==> config.mk <==
export PLATFORM = ihp-sg13g2
export DESIGN_NAME = id_decode_stage_flat
export DESIGN_NICKNAME = d
export VERILOG_FILES = /design/src/rtl/mips_pkg.sv /design/src/rtl/id_decode_stage_if.sv /design/src/rtl/id_decode_stage_main_control.sv /design/src/rtl/id_decode_stage.sv /design/src/flat_wrapper.sv
export SDC_FILE = /design/constraint.sdc
export NUM_CORES = 1
export LEC_CHECK = 0
export BUFFER_PORTS_ARGS = -buffer_cell sg13g2_buf_2
export CAP_MARGIN = 20
export CORE_ASPECT_RATIO = 1.2
export CORE_UTILIZATION = 45
export CTS_CLUSTER_DIAMETER = 100
export CTS_CLUSTER_SIZE = 4
export DETAILED_ROUTE_END_ITERATION = 10
export GPL_TIMING_DRIVEN = 0
export HOLD_SLACK_MARGIN = 0.05
export PLACE_DENSITY = 0.91
export RECOVER_POWER = 25
export REMOVE_ABC_BUFFERS = 1
export SLEW_MARGIN = 10
export SYNTH_ARGS = -nofsm -noshare
export SYNTH_HDL_FRONTEND = slang
export SYNTH_SLANG_ARGS = --single-unit
==> constraint.sdc <==
create_clock -name clk -period 1.6 [get_ports clk]
set_input_delay 0.08 -clock clk [delete_from_list [all_inputs] [get_ports clk]]
set_output_delay 0.08 -clock clk [all_outputs]
set_load 0.1 [all_outputs]
==> src/rtl/mips_pkg.sv <==
// Shared MIPS decode constants: opcodes, ALU operation classes, nop word and the control word layout.
package mips_pkg;

   localparam logic [5:0] OP_RTYPE = 6'h00;
   localparam logic [5:0] OP_LW    = 6'h23;
   localparam logic [5:0] OP_SW    = 6'h2B;
   localparam logic [5:0] OP_BEQ   = 6'h04;
   localparam logic [5:0] OP_ADDI  = 6'h08;
   localparam logic [5:0] OP_J     = 6'h02;

   localparam logic [1:0] ALU_OP_ADD   = 2'b00;
   localparam logic [1:0] ALU_OP_SUB   = 2'b01;
   localparam logic [1:0] ALU_OP_FUNCT = 2'b10;

   localparam logic [31:0] INSTR_NOP = 32'h0000_0000;

   typedef struct packed {
      logic       reg_dst;
      logic       alu_src;
      logic       mem_read;
      logic       mem_write;
      logic       mem_to_reg;
      logic       reg_write;
      logic       branch;
      logic       jump;
      logic [1:0] alu_op;
   } ctrl_t;

   localparam ctrl_t CTRL_NONE = '0;

endpackage

==> src/rtl/id_decode_stage_if.sv <==
// Fetch-side, hazard-side and decoded-output signals of the IF/ID stage.
interface id_decode_stage_if;
   logic        if_valid;
   logic [31:0] if_instr;
   logic [31:0] if_pc4;
   logic        stall_in;
   logic        flush;
   logic        ex_mem_read;
   logic [4:0]  ex_rt;

   logic        if_stall;
   logic        id_valid;
   logic [31:0] id_pc4;
   logic [5:0]  opcode;
   logic [4:0]  rs;
   logic [4:0]  rt;
   logic [4:0]  rd;
   logic [4:0]  shamt;
   logic [5:0]  funct;
   logic [15:0] imm16;
   logic [25:0] jaddr;
   logic        reg_dst;
   logic        alu_src;
   logic        mem_read;
   logic        mem_write;
   logic        mem_to_reg;
   logic        reg_write;
   logic        branch;
   logic        jump;
   logic [1:0]  alu_op;
   logic        id_illegal;

   modport master (
      output if_valid, if_instr, if_pc4, stall_in, flush, ex_mem_read, ex_rt,
      input  if_stall, id_valid, id_pc4, opcode, rs, rt, rd, shamt, funct, imm16, jaddr,
      input  reg_dst, alu_src, mem_read, mem_write, mem_to_reg, reg_write, branch, jump,
      input  alu_op, id_illegal
   );

   modport slave (
      input  if_valid, if_instr, if_pc4, stall_in, flush, ex_mem_read, ex_rt,
      output if_stall, id_valid, id_pc4, opcode, rs, rt, rd, shamt, funct, imm16, jaddr,
      output reg_dst, alu_src, mem_read, mem_write, mem_to_reg, reg_write, branch, jump,
      output alu_op, id_illegal
   );
endinterface

==> src/rtl/id_decode_stage_main_control.sv <==
// Main control: combinational opcode to control-word map; zero latency, no state.
module main_control
   import mips_pkg::*;
(
   input  logic [5:0] opcode,
   output ctrl_t      ctrl,
   output logic       known
);

   always_comb begin
      ctrl  = CTRL_NONE;
      known = 1'b1;
      case (opcode)
         OP_RTYPE: begin
            ctrl.reg_dst   = 1'b1;
            ctrl.reg_write = 1'b1;
            ctrl.alu_op    = ALU_OP_FUNCT;
         end
         OP_LW: begin
            ctrl.alu_src    = 1'b1;
            ctrl.mem_read   = 1'b1;
            ctrl.mem_to_reg = 1'b1;
            ctrl.reg_write  = 1'b1;
            ctrl.alu_op     = ALU_OP_ADD;
         end
         OP_SW: begin
            ctrl.alu_src   = 1'b1;
            ctrl.mem_write = 1'b1;
            ctrl.alu_op    = ALU_OP_ADD;
         end
         OP_BEQ: begin
            ctrl.branch = 1'b1;
            ctrl.alu_op = ALU_OP_SUB;
         end
         OP_ADDI: begin
            ctrl.alu_src   = 1'b1;
            ctrl.reg_write = 1'b1;
            ctrl.alu_op    = ALU_OP_ADD;
         end
         OP_J: ctrl.jump = 1'b1;
         default: known = 1'b0;
      endcase
   end

endmodule

==> src/rtl/id_decode_stage.sv <==
// IF/ID register plus field/control decode; one cycle latency, holds on stall_in or load-use hazard.
// Load-use hazard detection is built only when ID_LOAD_USE_STALL_EN is defined; otherwise hazard is 0.
module id_decode_stage
   import mips_pkg::*;
#(
   parameter int unsigned ILLEGAL_TRAP = 0
) (
   input logic              clk,
   input logic              reset,
   id_decode_stage_if.slave bus
);

   logic [31:0] instr_q, instr_d;
   logic [31:0] pc4_q, pc4_d;
   logic        valid_q, valid_d;
   logic        hazard;
   logic        bubble;
   ctrl_t       ctrl_raw;
   logic        op_known;

   always_ff @(posedge clk or posedge reset) begin
      if (reset) begin
         instr_q <= INSTR_NOP;
         pc4_q   <= 32'h0;
         valid_q <= 1'b0;
      end else begin
         instr_q <= instr_d;
         pc4_q   <= pc4_d;
         valid_q <= valid_d;
      end
   end

   // Flush beats any hold; PC+4 is left alone because a bubble never uses it.
   always_comb begin
      instr_d = instr_q;
      pc4_d   = pc4_q;
      valid_d = valid_q;
      if (bus.flush) begin
         instr_d = INSTR_NOP;
         valid_d = 1'b0;
      end else if (!(bus.stall_in || hazard)) begin
         instr_d = bus.if_instr;
         pc4_d   = bus.if_pc4;
         valid_d = bus.if_valid;
      end
   end

`ifdef ID_LOAD_USE_STALL_EN
   logic uses_rt;
   always_comb begin
      uses_rt = (instr_q[31:26] == OP_RTYPE) || (instr_q[31:26] == OP_SW) ||
                (instr_q[31:26] == OP_BEQ);
      hazard  = bus.ex_mem_read && (bus.ex_rt != 5'd0) && valid_q &&
                ((bus.ex_rt == instr_q[25:21]) || (uses_rt && (bus.ex_rt == instr_q[20:16])));
   end
`else
   logic unused_ex;
   assign unused_ex = ^{bus.ex_mem_read, bus.ex_rt};
   assign hazard    = 1'b0;
`endif

   main_control u_main_control (
      .opcode (instr_q[31:26]),
      .ctrl   (ctrl_raw),
      .known  (op_known)
   );

   assign bubble = !valid_q || hazard;

   always_comb begin
      bus.reg_dst    = ctrl_raw.reg_dst    && !bubble;
      bus.alu_src    = ctrl_raw.alu_src    && !bubble;
      bus.mem_read   = ctrl_raw.mem_read   && !bubble;
      bus.mem_write  = ctrl_raw.mem_write  && !bubble;
      bus.mem_to_reg = ctrl_raw.mem_to_reg && !bubble;
      bus.reg_write  = ctrl_raw.reg_write  && !bubble;
      bus.branch     = ctrl_raw.branch     && !bubble;
      bus.jump       = ctrl_raw.jump       && !bubble;
      bus.alu_op     = bubble ? 2'b00 : ctrl_raw.alu_op;
      bus.id_illegal = (ILLEGAL_TRAP != 0) && !op_known && !bubble;
   end

   assign bus.if_stall = bus.stall_in || hazard;
   assign bus.id_valid = valid_q;
   assign bus.id_pc4   = pc4_q;
   assign bus.opcode   = instr_q[31:26];
   assign bus.rs       = instr_q[25:21];
   assign bus.rt       = instr_q[20:16];
   assign bus.rd       = instr_q[15:11];
   assign bus.shamt    = instr_q[10:6];
   assign bus.funct    = instr_q[5:0];
   assign bus.imm16    = instr_q[15:0];
   assign bus.jaddr    = instr_q[25:0];

endmodule

==> src/flat_wrapper.sv <==
// flat-port wrapper written by rule: the top's interface ports become plain ports
module id_decode_stage_flat import mips_pkg::*;
#(
   parameter int unsigned ILLEGAL_TRAP = 0
)
  (clk, reset, bus_if_valid, bus_if_instr, bus_if_pc4, bus_stall_in, bus_flush, bus_ex_mem_read, bus_ex_rt, bus_if_stall, bus_id_valid, bus_id_pc4, bus_opcode, bus_rs, bus_rt, bus_rd, bus_shamt, bus_funct, bus_imm16, bus_jaddr, bus_reg_dst, bus_alu_src, bus_mem_read, bus_mem_write, bus_mem_to_reg, bus_reg_write, bus_branch, bus_jump, bus_alu_op, bus_id_illegal);
  id_decode_stage_if bus_i ();
  input logic clk;
  input logic reset;
  input wire logic [$bits(bus_i.if_valid)-1:0] bus_if_valid;
  input wire logic [$bits(bus_i.if_instr)-1:0] bus_if_instr;
  input wire logic [$bits(bus_i.if_pc4)-1:0] bus_if_pc4;
  input wire logic [$bits(bus_i.stall_in)-1:0] bus_stall_in;
  input wire logic [$bits(bus_i.flush)-1:0] bus_flush;
  input wire logic [$bits(bus_i.ex_mem_read)-1:0] bus_ex_mem_read;
  input wire logic [$bits(bus_i.ex_rt)-1:0] bus_ex_rt;
  output wire logic [$bits(bus_i.if_stall)-1:0] bus_if_stall;
  output wire logic [$bits(bus_i.id_valid)-1:0] bus_id_valid;
  output wire logic [$bits(bus_i.id_pc4)-1:0] bus_id_pc4;
  output wire logic [$bits(bus_i.opcode)-1:0] bus_opcode;
  output wire logic [$bits(bus_i.rs)-1:0] bus_rs;
  output wire logic [$bits(bus_i.rt)-1:0] bus_rt;
  output wire logic [$bits(bus_i.rd)-1:0] bus_rd;
  output wire logic [$bits(bus_i.shamt)-1:0] bus_shamt;
  output wire logic [$bits(bus_i.funct)-1:0] bus_funct;
  output wire logic [$bits(bus_i.imm16)-1:0] bus_imm16;
  output wire logic [$bits(bus_i.jaddr)-1:0] bus_jaddr;
  output wire logic [$bits(bus_i.reg_dst)-1:0] bus_reg_dst;
  output wire logic [$bits(bus_i.alu_src)-1:0] bus_alu_src;
  output wire logic [$bits(bus_i.mem_read)-1:0] bus_mem_read;
  output wire logic [$bits(bus_i.mem_write)-1:0] bus_mem_write;
  output wire logic [$bits(bus_i.mem_to_reg)-1:0] bus_mem_to_reg;
  output wire logic [$bits(bus_i.reg_write)-1:0] bus_reg_write;
  output wire logic [$bits(bus_i.branch)-1:0] bus_branch;
  output wire logic [$bits(bus_i.jump)-1:0] bus_jump;
  output wire logic [$bits(bus_i.alu_op)-1:0] bus_alu_op;
  output wire logic [$bits(bus_i.id_illegal)-1:0] bus_id_illegal;
  assign bus_i.if_valid = bus_if_valid;
  assign bus_i.if_instr = bus_if_instr;
  assign bus_i.if_pc4 = bus_if_pc4;
  assign bus_i.stall_in = bus_stall_in;
  assign bus_i.flush = bus_flush;
  assign bus_i.ex_mem_read = bus_ex_mem_read;
  assign bus_i.ex_rt = bus_ex_rt;
  assign bus_if_stall = bus_i.if_stall;
  assign bus_id_valid = bus_i.id_valid;
  assign bus_id_pc4 = bus_i.id_pc4;
  assign bus_opcode = bus_i.opcode;
  assign bus_rs = bus_i.rs;
  assign bus_rt = bus_i.rt;
  assign bus_rd = bus_i.rd;
  assign bus_shamt = bus_i.shamt;
  assign bus_funct = bus_i.funct;
  assign bus_imm16 = bus_i.imm16;
  assign bus_jaddr = bus_i.jaddr;
  assign bus_reg_dst = bus_i.reg_dst;
  assign bus_alu_src = bus_i.alu_src;
  assign bus_mem_read = bus_i.mem_read;
  assign bus_mem_write = bus_i.mem_write;
  assign bus_mem_to_reg = bus_i.mem_to_reg;
  assign bus_reg_write = bus_i.reg_write;
  assign bus_branch = bus_i.branch;
  assign bus_jump = bus_i.jump;
  assign bus_alu_op = bus_i.alu_op;
  assign bus_id_illegal = bus_i.id_illegal;
  id_decode_stage #(.ILLEGAL_TRAP(ILLEGAL_TRAP)) u_core (.clk(clk), .reset(reset), .bus(bus_i));
endmodule
==> results by group, run 1 <==
CTS
  • Worst-skew pair later-pin latency: 330 ps
  • Clock Sinks: 65
  • Count of cells resized by post-cts repair: 0
  • Post-CTS Setup Bufs: 0
  • Root Driver: buf_4
  • TritonCTS Buffers: 17
  • Clock buffer depth: 2
  • Cts hold-fix bufs: 69
  • TritonCTS clock tree: built
  • Reg clk slew, reported paths: 30 ps
  • H-Tree Depth: 4

Outcome
  • Failing checks: max-fanout violations
  • Status: complete, but fails checks

Synth
  • Yosys reg bits: 65
  • Mapped Cells: 277
  • Share of the yosys chip area belonging to registers: 60.0%
  • Synth Warn #: 1
  • Avg Cell Area, Syn: 19.2 µm²
  • Mapped Area: 0.00531 mm²
  • Cell variety after synth: 17

STA
  • Sum Neg Setup Slack: 0 ps
  • Max-fanout violation count: 1
  • Worst-Margin Slew: 270 ps
  • Fmax: 701 MHz
  • Fin crit share: 89.1%
  • Clk_skew: 0 ps
  • Worst hold slack: 95.5 ps
  • Final Hold Viols: 0
  • Final Max Slew Viols: 0
  • Slew HR: 89.2%
  • Final setup viols: 0
  • Unrepaired setup endpoints after global routing: no
  • Tmin final: 1430 ps

Routing
  • Final ANT Viol Nets: 0
  • TritonRoute pass-1 iters: 4
  • DRT iter0 DRCs: 239
  • WL per Instance: 29.9 µm
  • Final wirelength: 16000 µm
  • DRC: 0
  • Via count: 2918
  • Vias per inst: 5.43

Final layout
  • Share of layout cells above drive strength 1: 38.4%
  • Non-filler cells, final: 537
  • Area grow syn2layout: 56.9%
  • Commonest non-fill, non-tap cells in the layout: buf_2, dlygate4sd3_1, dfrbpq_1, a21oi_1
  • Post-Layout Inst Area: 0.00832 mm²
  • Most common cell after layout, fill and taps aside: buf_2
  • N_diodes: 0
  • Final Net Count: 599

Pwr
  • Switch share: 29.9%
  • Worst vdd ir: 6.92 mV
  • Internal power: 3.50 mW
  • Comb pwr share: 25.9%
  • Power share of the sequential group: 48.8%
  • Clk pwr share: 25.2%
  • Power Density: 600 mW/mm²
  • Net Sw Power: 1.50 mW
  • Leak: 286 nW

Worst setup path
  • Worst EP arrival: 1350 ps
  • Crit Path Max Fanout: 5
  • Crit path capture type: primary output
  • Critical Path Source Type: flop
  • Worst path required time: 1520 ps
  • WS Path Type: flop to primary output

Global route
  • Initial antenna violation count: 0
  • Gr usage total: 10.6%
  • First-pass GRT wire length: 23300 µm
  • GRT overflow: 0
  • Pin count of the biggest net entering global routing: 17
  • Vias in the first global route: 2953

Die
  • # rows: 31
  • DIE WIDTH: 134 µm
  • Ports: 194
  • Initial Util: 46.0%
  • Core area: 0.0115 mm²
  • Tap cell count: 0
  • Die Area: 0.0206 mm²
  • Die Y: 154 µm

Job
  • Max Cap Viol: 0

Hold path
  • HP Class: input pin to async pin

Placed design
  • Port Buffers: 186
  • HPWL after DPL: 10800 µm
  • GP Congestion: 0.565
  • Placed insts: 436
  • Cell Area, Placed: 0.00672 mm²
## logic make-up after synthesis
group,after synthesis,share of synthesized area [%]
and+or+nand+nor,81,13.0
DFF,65,60.0
buffers and inverters,63,9.92
AOI/OAI and AO/OA,35,5.98
muxes,32,10.9
other,1,0.137
## power groups by stage
stage / Combinational, mW / Clock, mW / Sequential [mW]
2_1_floorplan: 0.158 / 0 / 3.18
3_3_place_gp: 1.15 / 0 / 2.46
3_5_place_dp: 1.19 / 0 / 2.45
4_1_cts: 1.29 / 1.28 / 2.44
5_1_grt: 1.34 / 1.35 / 2.45
6_report: 1.30 / 1.26 / 2.44
## path summary, 6_finish.rpt
path | slack [ps] | cells past startpoint | startpoint | endpoint
worst min-delay path | 100 | 3 | reset | u_core.instr_q[9]$_DFFE_PP0P_
worst max register to register | 730 | 3 | u_core.instr_q[9]$_DFFE_PP0P_ | u_core.instr_q[9]$_DFFE_PP0P_
min in group clk | 190 | 5 | bus_stall_in | u_core.instr_q[22]$_DFFE_PP0P_
max in group asynchronous | 920 | 5 | reset | u_core.bus.id_pc4[20]$_DFFE_PP0P_
worst min register to register | 310 | 2 | u_core.instr_q[30]$_DFFE_PP0P_ | u_core.instr_q[30]$_DFFE_PP0P_
worst max-delay path | 170 | 4 | u_core.instr_q[30]$_DFFE_PP0P_ | bus_mem_read
## state kept, by name, summed over array words and instances (netlist names)
signal               flops
u_core.bus.id_pc4       32
u_core.bus.id_valid      1
u_core.instr_q          32
## Yosys cell counts
master | count | area (µm²)
dfrbpq_1 | 65 | 3180
buf_1 | 53 | 385
a21oi_1 | 35 | 318
nand2_1 | 34 | 247
nand2b_1 | 34 | 308
mux2_1 | 32 | 581
buf_2 | 4 | 36.3
buf_8 | 4 | 94.3
nor3_1 | 4 | 36.3
and2_1 | 2 | 18.1
and3_1 | 2 | 25.4
inv_1 | 2 | 10.9
nor2_1 | 2 | 14.5
and3_2 | 1 | 12.7
nor2_2 | 1 | 10.9
nor3_2 | 1 | 16.3
tielo | 1 | 7.26
## per-layer routing
layer | share of wire (%) | routed length (µm) | vias to the layer above | GRT usage, %
Metal4 | 5.9 | 946 | 4 | 0.762
Metal2 | 53 | 8500 | 1368 | 28.1
Metal5 | 0.094 | 15 | - | 0
Metal3 | 41 | 6570 | 126 | 14.9
Metal1 | - | - | 1420 | -
## per-stage QoR
step	setup WS [ps]	total power, mW	util [%]
4_1_cts	204	5.00	72.2
6_report	174	5.00	72.2
3_3_place_gp	-228	3.61	56.2
2_1_floorplan	-228	3.33	-
5_1_grt	85.4	5.14	72.2
3_5_place_dp	-136	3.64	58.3
## final cells by class
type / count / area [µm²]
timing repair buffer: 289 / 3060
clock buffer: 17 / 392
inverter: 2 / 10.9
multi-input combinational: 148 / 1590
tie: 1 / 7.26
fill: 472 / 3210
sequential: 65 / 3180
clock inverter: 15 / 81.6
## critical path: stages, from the launching register on
cell and delay [ps]:
dfrbpq_1 180, nand2b_1 150, nor3_1 250, and2_1 180, buf_2 240
Power figures use the tool's default switching activity.
==> run 2: changes to the inputs <==
ABC_AREA = 1   (was default)
==> results by group, run 2 <==
Synth
  • Most frequent cell after synthesis: dfrbpq_1
  • Yosys reg bits: 65 (unchanged)
  • Top FF cell, synth: dfrbpq_1
  • Synth Warn #: 1 (unchanged)
  • Mapped Cells: 279 (+0.72%)
  • Cell taking the most area after synthesis: dfrbpq_1
  • Post-synth top area share: 61.6% (+1.6 points)
  • Mapped Area: 0.00517 mm² (-2.6%)
  • Share of the yosys chip area belonging to registers: 61.6% (+1.6 points)
  • Synth cell count leaders: dfrbpq_1, buf_1, inv_1
  • Avg Cell Area, Syn: 18.5 µm² (-3.3%)
  • Synth top area cells: dfrbpq_1, mux2_1, buf_1, o21ai_1, nand2_1
  • Cell variety after synth: 15 (-2)

Job
  • Max Cap Viol: 0 (unchanged)

Final layout
  • Non-filler cells, final: 531 (-1.1%)
  • Post-Layout Inst Area: 0.00809 mm² (-2.9%)
  • N_diodes: 0 (unchanged)
  • Final Net Count: 593 (-1.0%)
  • Filler instances: 456 (-3.4%)
  • Most common cell after layout, fill and taps aside: buf_2
  • Share of layout cells above drive strength 1: 37.9% (-0.51 points)
  • Area grow syn2layout: 56.6%
  • Commonest non-fill, non-tap cells in the layout: buf_2, dlygate4sd3_1, dfrbpq_1, inv_1, nand2_1

STA
  • Worst hold slack: 102 ps (+6.61 ps)
  • Slew HR: 83.0% (-6.3 points)
  • Final Hold Viols: 0 (unchanged)
  • Max-fanout violation count: 1 (unchanged)
  • Clk_skew: 0 ps (unchanged)
  • Fin crit share: 87.2% (-1.9 points)
  • Final Max Slew Viols: 0 (unchanged)
  • Tmin final: 1390 ps (-30.8 ps)
  • Worst-Margin Slew: 428 ps (+157 ps)
  • Final setup viols: 0 (unchanged)
  • Fmax: 717 MHz (+2.2%)
  • Unrepaired setup endpoints after global routing: no

Worst setup path
  • CP max stage cell: nor3_1
  • Critical Path Source Type: flop
  • Crit path capture type: primary output
  • Worst path cell trace: nor3_1 > nand3_1 > nand3_1 > buf_2
  • Crit Path Max Fanout: 4 (-1)
  • Register-to-Register Setup Slack: 1060 ps (+330 ps)
  • Critical path's most frequent cell: nand3_1
  • Worst path required time: 1520 ps (about the same)
  • WS Path Type: flop to primary output
  • Crit path largest cell delay: 250 ps (about the same)
  • R2r worst-path depth: 2 (-1)
  • R2R Path Start: u_core.instr_q[7]$_DFFE_PP0P_
  • Worst EP arrival: 1310 ps (-40 ps)
  • Reg-to-Reg End: u_core.instr_q[7]$_DFFE_PP0P_

Placed design
  • Port Buffers: 186 (unchanged)
  • Cell Area, Placed: 0.00656 mm² (-2.5%)
  • GP Congestion: 0.593 (+5.0%)
  • Placed insts: 434 (-0.46%)
  • HPWL after DPL: 11100 µm (+3.4%)

CTS
  • Worst-skew pair later-pin latency: 330 ps (about the same)
  • Reg clk slew, reported paths: 30 ps (about the same)
  • TritonCTS clock tree: built
  • H-Tree Depth: 4 (unchanged)
  • Clock buffer depth: 2 (unchanged)
  • TritonCTS Buffers: 17 (unchanged)
  • Clock Sinks: 65 (unchanged)
  • Post-CTS Setup Bufs: 0 (unchanged)
  • Root Driver: buf_4

Global route
  • Pin count of the biggest net entering global routing: 17 (unchanged)
  • GRT overflow: 0 (unchanged)
  • Initial antenna violation count: 0 (unchanged)
  • Vias in the first global route: 2834 (-4.0%)
  • Gr usage total: 10.7% (+0.12 points)
  • First-pass GRT wire length: 23200 µm (-0.80%)

Outcome
  • Failing checks: max-fanout violations
  • Status: complete, but fails checks

Hold path
  • HP Class: input pin to flop
  • Min-delay src: bus_stall_in
  • Min-Delay Endpoint: u_core.instr_q[18]$_DFFE_PP0P_
  • Hold-critical path depth: 4

Die
  • Die Y: 152 µm (-1.0%)
  • Initial Util: 46.7% (+0.74 points)
  • Die Area: 0.0202 mm² (-2.0%)
  • Core area: 0.0110 mm² (-4.2%)
  • # rows: 30 (-3.2%)
  • Ports: 194 (unchanged)
  • Tap cell count: 0 (unchanged)
  • DIE WIDTH: 133 µm (-0.98%)

Pwr
  • Switch share: 30.7% (+0.73 points)
  • Clk pwr share: 25.1% (about the same)
  • Worst vdd ir: 4.28 mV (-38%)
  • Leak: 266 nW (-7.0%)
  • Power share of the sequential group: 48.6% (-0.2 points)
  • Comb pwr share: 26.3% (+0.4 points)
  • Pwr Total: 5.03 mW (+0.69%)
  • Net Sw Power: 1.54 mW (+3.1%)
  • Internal power: 3.49 mW (-0.35%)
  • Power Density: 622 mW/mm² (+3.7%)

Routing
  • DRT iter0 DRCs: 223 (-6.7%)
  • Final ANT Viol Nets: 0 (unchanged)
  • DRC: 0 (unchanged)
  • TritonRoute pass-1 iters: 4 (unchanged)
  • Via count: 2879 (-1.3%)
  • WL per Instance: 30.0 µm (+0.54%)
  • Final wirelength: 15900 µm (-0.59%)
  • Vias per inst: 5.42 (-0.22%)
[run 2: cell types whose count changed in the layout (fill, tap and decap cells not counted), moves of 2 or more]
| cell | previous run | this run |
|---|---|---|
| dlygate4sd3_1 | 69 | 65 |
| a21oi_1 | 35 | 0 |
| and3_1 | 2 | 0 |
| buf_1 | 34 | 29 |
| nand2b_1 | 34 | 1 |
| o21ai_1 | 0 | 33 |
| nand2_1 | 34 | 37 |
| inv_1 | 17 | 53 |
| and2_1 | 2 | 0 |
| nand3_1 | 0 | 6 |
| buf_2 | 186 | 184 |
| nor3_1 | 4 | 2 |
| nor2_1 | 2 | 6 |
[run 2: critical path: cells and delay by family, from the launching register on]
| family | cells | cell delay, ps |
|---|---|---|
| simple gates | 3 | 560 |
| flops | 1 | 200 |
| buf+inv | 1 | 230 |
[run 2: area by class of cell]
| class | count | area [µm²] | area share, % |
|---|---|---|---|
| Multi-Input combinational cell | 117 | 1270 | 15.8 |
| Clock inverter | 15 | 81.6 | 1.01 |
| Sequential cell | 65 | 3180 | 39.4 |
| Inverter | 38 | 207 | 2.56 |
| Tie cell | 1 | 7.26 | 0.0897 |
| Clock buffer | 17 | 392 | 4.85 |
| Timing Repair Buffer | 278 | 2940 | 36.4 |
[run 2: worst max path at each step]
| stage | from | end | depth (start not counted) |
|---|---|---|---|
| after floorplan | u_core.bus.id_valid$_DFFE_PP0P_ | bus_alu_op[0] | 4 |
| after global placement | reset | u_core.instr_q[26]$_DFFE_PP0P_ | 2 |
| after detailed placement | bus_flush | u_core.bus.id_pc4[10]$_DFFE_PP0P_ | 7 |
| after CTS | u_core.instr_q[26]$_DFFE_PP0P_ | bus_reg_write | 4 |
| after global routing | u_core.instr_q[30]$_DFFE_PP0P_ | bus_reg_write | 4 |
| final | u_core.instr_q[26]$_DFFE_PP0P_ | bus_reg_write | 4 |
[run 2: cell families (layout without fill, tap and decap cells)]
group / Yosys count / after routing / synth area share, %
AO/OA/AOI/OAI: 33 / 33 / 5.80
other: 1 / 1 / 0.140
flip-flops: 65 / 65 / 61.6
multiplexers: 32 / 32 / 11.2
AND/OR/NAND/NOR: 52 / 52 / 7.69
buffers and inverters: 96 / 348 / 13.5
[run 2: power by group through the flow]
stage               sequential, mW  clock, mW  combinational, mW
floorplan                     3.21          0              0.166
global placement              2.46          0               1.19
detailed placement            2.46          0               1.21
CTS                           2.44       1.28               1.31
global route                  2.46       1.36               1.36
finish                        2.45       1.26               1.32
[run 2: metal layers]
| metal | GRT usage, % | vias to the layer above | wire length [µm] |
|---|---|---|---|
| Metal4 | 1.71 | 0 | 1090 |
| Metal3 | 13.1 | 146 | 5880 |
| Metal1 | - | 1387 | - |
| Metal2 | 30.1 | 1346 | 8970 |
| Metal5 | 0 | - | 0 |
[run 2: metrics by stage]
step	TNS, ps	setup slack (ps)	util [%]
final	0	205	73.2
after global routing	0	95.4	73.2
after CTS	0	231	73.3
after detailed placement	0	337	59.4
after global placement	-20430	-241	57.6
after floorplan	-2060	-1030	-
[run 2: timing repair]
action                    in CTS  in global routing
hold endpoints to repair      65                  0
gates resized for setup        0                  0
hold buffers                  65                  0
